**src/rtl/unary_to_bin_11_if.sv**
```systemverilog
// Sum output port of unary_to_bin_11: a valid/ready handshake carrying the
// recovered binary sum and its status flags.
//   sum        {ovf, count}, CW+1 bits
//   sum_valid  sum/ovf/trunc are valid and held until accepted
//   ovf        adder count wrapped past 2^CW-1
//   trunc      write phase was cut short by read_or_write falling
//   sum_ready  consumer accepts the sum this cycle
// master: the collector (drives the sum); slave: the consumer.
interface unary_to_bin_11_if #(
  parameter int unsigned CW = 11
);
  logic [CW:0] sum;
  logic        sum_valid;
  logic        ovf;
  logic        trunc;
  logic        sum_ready;

  modport master (
    output sum,
    output sum_valid,
    output ovf,
    output trunc,
    input  sum_ready
  );

  modport slave (
    input  sum,
    input  sum_valid,
    input  ovf,
    input  trunc,
    output sum_ready
  );
endinterface

```
**src/rtl/unary_to_bin_11.sv**
```systemverilog
// Collector stage behind the unary adder. It ORs the adder carry into ovf
// during the read phase, then counts unary dout pulses during the write phase
// and presents {ovf, count} on a valid/ready port.
//   clk            rising-edge clock shared with the adder
//   rst            synchronous active-high reset
//   en             adder enable; all sampling is qualified by it
//   read_or_write  0 = read/accumulate, 1 = write/drain
//   dout_in        adder's registered unary pulse output
//   c_in           adder's registered carry flag
//   sum_port       valid/ready sum output (sum, sum_valid, ovf, trunc, sum_ready)
//   busy           high whenever a frame is open or a sum is waiting
module unary_to_bin_11 #(
  parameter int unsigned CW = 11
) (
  input  logic                      clk,
  input  logic                      rst,
  input  logic                      en,
  input  logic                      read_or_write,
  input  logic                      dout_in,
  input  logic                      c_in,
  unary_to_bin_11_if.master         sum_port,
  output logic                      busy
);

  localparam logic [CW-1:0] CntMax = '1;

  typedef enum logic [1:0] {
    StIdle,
    StRead,
    StWcount,
    StDone
  } state_e;

  state_e        state_q, state_d;
  logic [CW-1:0] cnt_q, cnt_d;
  logic          ovf_q, ovf_d;
  logic          trunc_q, trunc_d;

  always_ff @(posedge clk) begin
    if (rst) begin
      state_q <= StIdle;
      cnt_q   <= '0;
      ovf_q   <= 1'b0;
      trunc_q <= 1'b0;
    end else begin
      state_q <= state_d;
      cnt_q   <= cnt_d;
      ovf_q   <= ovf_d;
      trunc_q <= trunc_d;
    end
  end

  always_comb begin
    state_d = state_q;
    cnt_d   = cnt_q;
    ovf_d   = ovf_q;
    trunc_d = trunc_q;

    unique case (state_q)
      StIdle: begin
        // Opening a frame; c_in still belongs to whatever preceded it.
        if (en && !read_or_write) begin
          cnt_d   = '0;
          ovf_d   = 1'b0;
          trunc_d = 1'b0;
          state_d = StRead;
        end
      end

      StRead: begin
        // Carry on the read->write edge is from the last read cycle, so it
        // still counts; dout_in on that edge is stale read-phase data.
        if (en) begin
          ovf_d = ovf_q | c_in;
          if (read_or_write) state_d = StWcount;
        end
      end

      StWcount: begin
        if (en) begin
          if (!read_or_write) begin
            trunc_d = 1'b1;
            state_d = StDone;
          end else if (dout_in) begin
            // Saturate rather than wrap if the pulse stream overruns.
            if (cnt_q != CntMax) cnt_d = cnt_q + 1'b1;
          end else begin
            state_d = StDone;
          end
        end
      end

      StDone: begin
        if (sum_port.sum_ready) state_d = StIdle;
      end

      default: state_d = StIdle;
    endcase
  end

  assign sum_port.sum       = {ovf_q, cnt_q};
  assign sum_port.ovf       = ovf_q;
  assign sum_port.trunc     = trunc_q;
  assign sum_port.sum_valid = (state_q == StDone);
  assign busy               = (state_q != StIdle);

endmodule

```
**src/flat_wrapper.sv**
```systemverilog
// flat-port wrapper written by rule: the top's interface ports become plain ports
module unary_to_bin_11_flat 
#(
  parameter int unsigned CW = 11
)
  (clk, rst, en, read_or_write, dout_in, c_in, busy, sum_port_sum, sum_port_sum_valid, sum_port_ovf, sum_port_trunc, sum_port_sum_ready);
  unary_to_bin_11_if #(.CW(CW)) sum_port_i ();
  input  logic clk;
  input  logic rst;
  input  logic en;
  input  logic read_or_write;
  input  logic dout_in;
  input  logic c_in;
  output logic busy;
  output wire logic [$bits(sum_port_i.sum)-1:0] sum_port_sum;
  output wire logic [$bits(sum_port_i.sum_valid)-1:0] sum_port_sum_valid;
  output wire logic [$bits(sum_port_i.ovf)-1:0] sum_port_ovf;
  output wire logic [$bits(sum_port_i.trunc)-1:0] sum_port_trunc;
  input wire logic [$bits(sum_port_i.sum_ready)-1:0] sum_port_sum_ready;
  assign sum_port_sum = sum_port_i.sum;
  assign sum_port_sum_valid = sum_port_i.sum_valid;
  assign sum_port_ovf = sum_port_i.ovf;
  assign sum_port_trunc = sum_port_i.trunc;
  assign sum_port_i.sum_ready = sum_port_sum_ready;
  unary_to_bin_11 #(.CW(CW)) u_core (.clk(clk), .rst(rst), .en(en), .read_or_write(read_or_write), .dout_in(dout_in), .c_in(c_in), .sum_port(sum_port_i), .busy(busy));
endmodule
```
**config.mk**
```make
export PLATFORM = ihp-sg13g2
export DESIGN_NAME = unary_to_bin_11_flat
export DESIGN_NICKNAME = d
export VERILOG_FILES = /design/src/rtl/unary_to_bin_11_if.sv /design/src/rtl/unary_to_bin_11.sv /design/src/flat_wrapper.sv
export SDC_FILE = /design/constraint.sdc
export NUM_CORES = 1
export LEC_CHECK = 0
export ABC_AREA = 1
export BUFFER_PORTS_ARGS = -buffer_cell sg13g2_buf_4
export CAP_MARGIN = 20
export CORE_ASPECT_RATIO = 1.25
export CORE_MARGIN = 20
export CORE_UTILIZATION = 33
export DETAILED_ROUTE_END_ITERATION = 6
export GPL_TIMING_DRIVEN = 0
export SLEW_MARGIN = 10
export SYNTH_ARGS = -nofsm -noshare
export SYNTH_HDL_FRONTEND = slang
export SYNTH_SLANG_ARGS = --single-unit
```
**constraint.sdc**
```tcl
create_clock -name clk -period 2.2 [get_ports clk]
set_input_delay 0.22 -clock clk [delete_from_list [all_inputs] [get_ports clk]]
set_output_delay 0.22 -clock clk [all_outputs]
set_load 0.005 [all_outputs]
```
==> qor.txt, run 1 <==
status - finished clean
Worst Path Arrival - 1.74 ns
Final period util - 75.9%
Core Area - 4900 um2
Synth Instances - 137
CTS tree - built
# IOs - 23
Routed Antenna Nets - 0
Distinct cells, synth - 21
LEAKAGE - 172 nW
unrepaired setup endpoints after global routing - false
max cap viols - 0
CP Max Fanout - 8
first-pass GRT wire length - 5550 um
average size of a mapped cell - 12.9 um2
CTS sink cnt - 15
Peak Freq - 0.599 GHz
Cell Area, Synth - 1760 um2
Syn-to-layout area delta - 30.0%
IO buf count - 22
clock root cell - buf_4
Fillers - 313
placed cells - 177
post-DP HPWL - 2790 um
Hold WS - 0.174 ns
hold buffers post-CTS - 0
n_taps - 0
Slew Limit Fails - 0
Crit path required time - 2.27 ns
drc violations - 0
final non-filler cell total - 183
slowest stage delay, CP - 0.24 ns
Vias/cell - 5.37
register area share after synthesis - 41.7%
Sequential Area - 735 um2
Worst-Margin Slew - 0.247 ns
largest net degree at the start of global routing - 9
crit path time final - 1.67 ns
Num CTS Buffers - 5
Placer Congestion - 0.512
Layout Nets - 191
setup repair bufs after CTS - 0
Total GRT Usage - 4.15%
top cells by area, synth - dfrbpq_1 42%, nand3_1 9.8%, nand2_1 7.8%
Synth area leader - dfrbpq_1
CP cell instances - nand2_2 > nor3_2 > nand4_1 > nor3_2 > nand3_1 > nand2_1 > nand2_2 > buf_4 > buf_1 > nand3_1 > nand2_1 > nor2_2
cts repair resizes - 0
Die Y - 122 um
Setup crit end kind - flop
GRT overflow - 0
final hold vios - 0
die width - 105 um
worst skew pair latency - 0.19 ns
CP Launch Type - flop
VDD IR max - 4.01 mV
share of post-route cells with drive strength above 1 - 26.8%
commonest non-fill, non-tap cell in the layout - buf_4
full die area - 12,800 um2
DR pass1 iterations - 4
Routed WL - 3460 um
ANT cells - 0
Setup Crit Path Kind - flop to flop
WL per Instance - 18.9 um
Slowest-stage cell, CP - nand4_1
flop and latch count out of synthesis - 15
routed via count - 982
area of the multi-input gates - 836 um2
number of global-route vias before repair - 937
Power Density - 496 nW/um2
setup violators final - 0
antenna violations before repair - 0
most frequent cells in the layout - 29 x buf_4, 22 x inv_1, 19 x nand2_1, 19 x nand3_1
top-area cell type share of the netlist area - 41.7%
max-fanout violation count - 0
worst hold path type - primary input to flop
relative slew slack - 90.2%
H-tree levels - 2
clock buffer depth - 2
Setup Skew - 0.00133 ns
Clock transition at path regs - 0.04 ns
total negative setup slack - 0 ns
DRT iter0 DRCs - 72
Cell Rows - 20
Initial Util - 36.0%
Ys Warns - 1
-- state kept, by name, indices dropped and copies added (netlist names) --
name / flops
u_core.sum_port.ovf: 1
u_core.sum_port.trunc: 1
u_core.cnt_q: 11
u_core.state_q: 2
-- critical path, delay by kind of cell, from the launching register on --
family	cells	cell delay [ns]
buffers and inverters	2	0.23
flip-flops	1	0.23
AND/OR/NAND/NOR	10	1.08
-- report_power, final --
part	switching [mW]	internal [mW]	total, mW
Combinational	0.233	0.209	0.441
Clock	0.0659	0.0845	0.150
Sequential	0.0595	0.484	0.543
-- synthesized netlist by cell type --
| library cell | instances |
|---|---|
| nor2_2 | 12 |
| a21oi_1 | 10 |
| tiehi | 1 |
| nor3_2 | 2 |
| inv_4 | 1 |
| buf_1 | 2 |
| buf_4 | 2 |
| o21ai_1 | 5 |
| nand4_1 | 2 |
| nor2_1 | 13 |
| nand3_1 | 19 |
| nand2b_1 | 3 |
| nor3_1 | 2 |
| nand2_2 | 3 |
| nand2_1 | 19 |
| dfrbpq_1 | 15 |
| inv_2 | 2 |
| a22oi_1 | 1 |
| and3_1 | 1 |
| and2_1 | 1 |
| inv_1 | 21 |
-- per-stage QoR --
| step | utilization [%] | instance area [um2] | setup slack (ns) | power (mW) |
|---|---|---|---|---|
| after floorplan | - | 1860 | 0.955 | 0.806 |
| after global placement | 44.6 | 2180 | 0.794 | 0.971 |
| after detailed placement | 45.1 | 2210 | 0.562 | 0.991 |
| after CTS | 46.7 | 2290 | 0.544 | 1.14 |
| after global routing | 46.7 | 2290 | 0.360 | 1.21 |
| final | 46.7 | 2290 | 0.531 | 1.13 |
-- per-layer routing --
metal	routed length, um	global-route usage, %
Metal3	1370	5.66
Metal4	154	0.118
Metal5	0	0
Metal2	1930	11.7
-- final cells by class --
class | instances | share of cell area (%)
Clock buffer | 5 | 3.17
Inverter | 24 | 6.10
Multi-Input combinational cell | 93 | 36.5
Tie cell | 15 | 4.75
Buffer | 4 | 1.90
Clock inverter | 1 | 0.238
Sequential cell | 15 | 32.1
Timing Repair Buffer | 26 | 15.2
-- cells by family (layout without fill, tap and decap cells) --
logic type,after synthesis,count (layout),share of synthesized area (%)
DFF,15,15,41.7
other,1,15,0.412
AOI/OAI and AO/OA,16,16,8.34
and+or+nand+nor,77,77,39.1
buffers and inverters,28,60,10.4
-- final timing paths --
kind / from / to / slack, ns / cells past startpoint
hold / removal: rst / u_core.cnt_q[7] / 0.17 / 2
setup / recovery: u_core.cnt_q[1] / u_core.cnt_q[1] / 0.53 / 12
setup reg to reg: u_core.cnt_q[1] / u_core.cnt_q[1] / 0.53 / 12
hold reg to reg: u_core.sum_port.trunc / u_core.sum_port.trunc / 0.29 / 2
Power figures use the tool's default switching activity.
==> run 2: changes to the inputs <==
==> constraint.sdc (replaced) <==
create_clock -name clk -period 1.55 [get_ports clk]
set_input_delay 0.155 -clock clk [delete_from_list [all_inputs] [get_ports clk]]
set_output_delay 0.155 -clock clk [all_outputs]
set_load 0.005 [all_outputs]
==> qor.txt, run 2 (synthesis gave the netlist of run 1 again) <==
status - finished clean
Metal2 WL - 1900 um
Num CTS Buffers - 5
routed via count - 995
full die area - 12,800 um2
Routed WL - 3490 um
Cell Rows - 20
IO buf count - 22
final hold vios - 0
DRT iter0 DRCs - 84
fin util - 47.6%
Final period util - 91.1%
Bufs and invs on worst path - 2
Initial Util - 36.0%
# IOs - 23
Biggest register - u_core.cnt_q
drc violations - 0
Largest delay share family, worst path - simple AND/OR/NAND/NOR gates
CP Max Fanout - 8
Worst Path Arrival - 1.48 ns
Core Area - 4900 um2
worst skew pair latency - 0.18 ns
max cap viols - 0
wire length on Metal4 - 192 um
GRT overflow - 0
max reg flops - 11
clock buffer depth - 2
ANT cells - 0
Placer Congestion - 0.512
Worst-Margin Slew - 0.194 ns
crit path time final - 1.41 ns
Vias/cell - 5.32
Slew Limit Fails - 0
relative slew slack - 92.3%
Total GRT Usage - 4.18%
max-fanout violation count - 0
total negative setup slack - 0 ns
post-DP HPWL - 2790 um
setup violators final - 0
largest net degree at the start of global routing - 9
Power Density - 697 nW/um2
cells on worst reg2reg path - 12
Reg-to-Reg End - u_core.cnt_q[0]
H-tree levels - 2
PnR worst setup slack - 0.137 ns
Slowest-stage cell, CP - dfrbpq_2
biggest regs - u_core.cnt_q (11), u_core.state_q (2)
Metal3 wire len - 1390 um
DR pass1 iterations - 4
R2R Path Start - u_core.cnt_q[1]
flop-to-flop setup slack - 0.14 ns
commonest non-fill, non-tap cell in the layout - buf_4
Setup Crit Path Kind - flop to flop
VDD IR max - 5.74 mV
Setup Skew - 0.00142 ns
first-pass GRT wire length - 5590 um
share of post-route cells with drive strength above 1 - 28.3%
CP Depth - 12
antenna violations before repair - 0
Die Y - 122 um
pre-CTS setup slack - -0.0883 ns
Peak Freq - 0.708 GHz
slowest stage delay, CP - 0.21 ns
Layout Nets - 195
CTS sink cnt - 15
Crit path required time - 1.62 ns
unrepaired setup endpoints after global routing - false
Clock transition at path regs - 0.04 ns
worst setup path startpoint - u_core.cnt_q[1]
CTS tree - built
CP cell instances - nand2_2 > nor3_2 > nand4_1 > nor3_2 > nand3_1 > nand2_1 > nand2_2 > buf_4 > buf_4 > nand3_1 > nand2_1 > nor2_2
Setup crit end kind - flop
n_taps - 0
number of global-route vias before repair - 945
Syn-to-layout area delta - 32.3%
most frequent cells in the layout - 30 x buf_4, 22 x inv_1, 19 x nand2_1, 19 x nand3_1, 15 x tiehi
CP Launch Type - flop
clock root cell - buf_4
worst hold path type - primary input to flop
WL per Instance - 18.6 um
LEAKAGE - 169 nW
Routed Antenna Nets - 0
Critical Path End - u_core.cnt_q[0]
die width - 105 um
[run 2: cell count changes in the layout (fill, tap and decap cells not counted)]
cell      change
buf_4         +1
dfrbpq_1      -3
dfrbpq_2      +3
buf_1         +3
[run 2: area by class of cell]
type	count	area, um2
inverters	24	140
tie cells	15	109
multi-input cells	93	836
clock buffers	5	72.6
plain buffers	4	43.5
fillers	315	2570
clock inverters	1	5.44
flip-flops and latches	15	740
repair buffers	30	385
[run 2: how the worst min path moves through the flow]
stage / start / end / slack, ns / cells past startpoint
CTS: rst / u_core.cnt_q[7] / 0.10 / 2
detailed placement: u_core.sum_port.ovf / u_core.sum_port.ovf / 0.29 / 2
global route: rst / u_core.cnt_q[7] / 0.09 / 2
global placement: u_core.sum_port.trunc / u_core.sum_port.trunc / 0.29 / 2
finish: rst / u_core.cnt_q[7] / 0.11 / 2
floorplan: rst / u_core.cnt_q[7] / 0.21 / 1
[run 2: worst reg2reg max path, stage by stage, from the launching register on]
cell and delay [ns]:
dfrbpq_2 0.21, nand2_2 0.09, nor3_2 0.12, nand4_1 0.16, nor3_2 0.13, nand3_1 0.12, nand2_1 0.06, nand2_2 0.07
buf_4 0.09, buf_4 0.09, nand3_1 0.04, nand2_1 0.06, nor2_2 0.05
[run 2: what timing repair did]
item                                    in CTS  in global routing
endpoints found under the setup margin       8                  8
pin swaps                                    1                  3
setup buffers                                2                  2
hold buffers                                 0                  0
resized for setup                            0                  5
[run 2: stage by stage]
step	cell area (um2)	power, mW	hold WS [ns]	std cells
floorplan	1860	1.14	0.208	151
global placement	2180	1.38	0.291	173
detailed placement	2210	1.41	0.292	177
CTS	2300	1.62	0.103	185
global route	2330	1.73	0.0945	187
finish	2330	1.63	0.110	187
[run 2: power by group]
part / total [mW] / switching [mW] / internal, mW
sequential: 0.777 / 0.0839 / 0.693
combinational: 0.636 / 0.331 / 0.305
clock: 0.212 / 0.0920 / 0.120
[run 2: routing by layer]
| layer | vias up | share of wire (%) | global-route usage (%) |
|---|---|---|---|
| Metal1 | 536 | - | - |
| Metal2 | 431 | 55 | 11.8 |
| Metal3 | 28 | 40 | 5.68 |
| Metal4 | 0 | 5.5 | 0.118 |
| Metal5 | - | 0 | 0 |
==> run 3: changes to the inputs <==
--- a/config.mk
+++ b/config.mk
@@ -13,6 +13,8 @@
 export CORE_UTILIZATION = 33
 export DETAILED_ROUTE_END_ITERATION = 6
 export GPL_TIMING_DRIVEN = 0
+export PLACE_DENSITY = 0.6
+export RECOVER_POWER = 50
 export SLEW_MARGIN = 10
 export SYNTH_ARGS = -nofsm -noshare
 export SYNTH_HDL_FRONTEND = slang
==> constraint.sdc (replaced) <==
create_clock -name clk -period 1.55 [get_ports clk]
set_input_delay 0.155 -clock clk [delete_from_list [all_inputs] [get_ports clk]]
set_output_delay 0.155 -clock clk [all_outputs]
set_load 0.05 [all_outputs]
==> qor.txt, run 3 (synthesis gave the netlist of run 1 again) <==
status - finished clean
first-pass GRT wire length - 5530 um
Setup Skew - 0.00672 ns
routed via count - 914
Initial Util - 36.0%
Cell Rows - 20
max reg flops - 11
# IOs - 23
setup violators final - 0
Peak Freq - 0.699 GHz
Final period util - 92.3%
Core Area - 4900 um2
Layout Nets - 194
DR pass1 iterations - 4
n_taps - 0
PnR worst setup slack - 0.119 ns
VDD IR max - 7.43 mV
Placer Congestion - 0.519
worst hold path type - primary input to flop
ANT cells - 0
most frequent cells in the layout - 22 x inv_1, 22 x buf_1, 19 x nand2_1, 19 x nand3_1
Internal Dissipation - 1.05 mW
CTS tree - built
pre-CTS setup slack - -0.0653 ns
Metal3 wire len - 1430 um
Vias/cell - 4.91
Slew Limit Fails - 0
wire length on Metal4 - 77 um
largest net degree at the start of global routing - 9
LEAKAGE - 173 nW
Routed Antenna Nets - 0
Setup Crit Path Kind - flop to flop
Biggest register - u_core.cnt_q
max-fanout violation count - 0
total negative setup slack - 0 ns
crit path time final - 1.43 ns
Reg power frac - 44.2%
R2R Path Start - u_core.cnt_q[1]
top metal layer carrying routed signals - Metal4
drc violations - 0
worst skew pair latency - 0.18 ns
Clock power frac - 12.3%
Crit path required time - 1.61 ns
sw frac - 39.7%
H-tree levels - 2
Clock transition at path regs - 0.04 ns
DRT iter0 DRCs - 52
hold path start - rst
Syn-to-layout area delta - 25.7%
clock buffer depth - 2
biggest regs - u_core.cnt_q (11), u_core.state_q (2)
final hold vios - 0
antenna violations before repair - 0
combinational share of power - 43.5%
number of global-route vias before repair - 960
Worst Path Arrival - 1.49 ns
CTS sink cnt - 15
die width - 105 um
Die Y - 122 um
Hold WS - 0.111 ns
WL per Instance - 17.9 um
full die area - 12,800 um2
worst setup path startpoint - u_core.cnt_q[1]
Metal2 WL - 1820 um
unrepaired setup endpoints after global routing - false
CP Max Fanout - 8
clock root cell - buf_4
Total GRT Usage - 4.13%
switching power - 0.691 mW
fin util - 45.2%
IO buf count - 22
GRT overflow - 0
relative slew slack - 91.1%
share of post-route cells with drive strength above 1 - 20.4%
post-DP HPWL - 2700 um
Num CTS Buffers - 5
Routed WL - 3330 um
Power Density - 785 nW/um2
Worst-Margin Slew - 0.224 ns
max cap viols - 0
CP Launch Type - flop
Setup crit end kind - flop
==> run 3: repair_timing <==
action	4_1_cts	5_1_grt
hold buffers	0	0
endpoints found under the setup margin	8	8
gates resized for setup	0	4
pin swaps	1	2
setup buffers	2	1
==> run 3: power groups by stage <==
stage | logic (mW) | clock network [mW] | registers [mW]
finish | 0.757 | 0.214 | 0.769
detailed placement | 0.827 | 0 | 0.778
global route | 0.830 | 0.240 | 0.783
global placement | 0.812 | 0 | 0.774
floorplan | 0.426 | 0 | 0.916
CTS | 0.832 | 0.222 | 0.772
==> run 3: critical path: stages, from the launching register on <==
cell and delay [ns]:
dfrbpq_2 0.21, nand2_2 0.08, nor3_2 0.10, nand4_1 0.18, nor3_2 0.12, nand3_1 0.11
nand2_1 0.06, nand2_2 0.07, buf_4 0.09, buf_2 0.11, nand3_1 0.05, nand2_1 0.07
nor2_2 0.05
==> run 3: final timing paths <==
check | cells after the start | end | slack [ns]
worst max-delay path | 12 | u_core.cnt_q[6] | 0.12
worst min-delay path | 2 | u_core.cnt_q[8] | 0.11
worst max register to register | 12 | u_core.cnt_q[6] | 0.12
worst min register to register | 2 | u_core.sum_port.ovf | 0.30
==> run 3: routing by layer <==
metal	up-vias	global-route usage (%)
Metal1	530	-
Metal2	368	10.6
Metal3	16	6.49
Metal4	0	0
Metal5	-	0
==> run 3: area by class of cell <==
class | instances | area [um2]
Inverter | 24 | 140
Fill cell | 323 | 2680
Sequential cell | 15 | 738
Buffer | 4 | 43.5
Timing Repair Buffer | 29 | 270
Tie cell | 15 | 109
Clock inverter | 1 | 5.44
Multi-Input combinational cell | 93 | 836
Clock buffer | 5 | 72.6
==> run 3: per-stage QoR <==
stage / cells / cell area, um2 / total power [mW]
2_1_floorplan: 151 / 1860 / 1.34
3_3_place_gp: 173 / 2180 / 1.59
3_5_place_dp: 177 / 2210 / 1.61
4_1_cts: 185 / 2300 / 1.83
5_1_grt: 186 / 2220 / 1.85
6_report: 186 / 2220 / 1.74
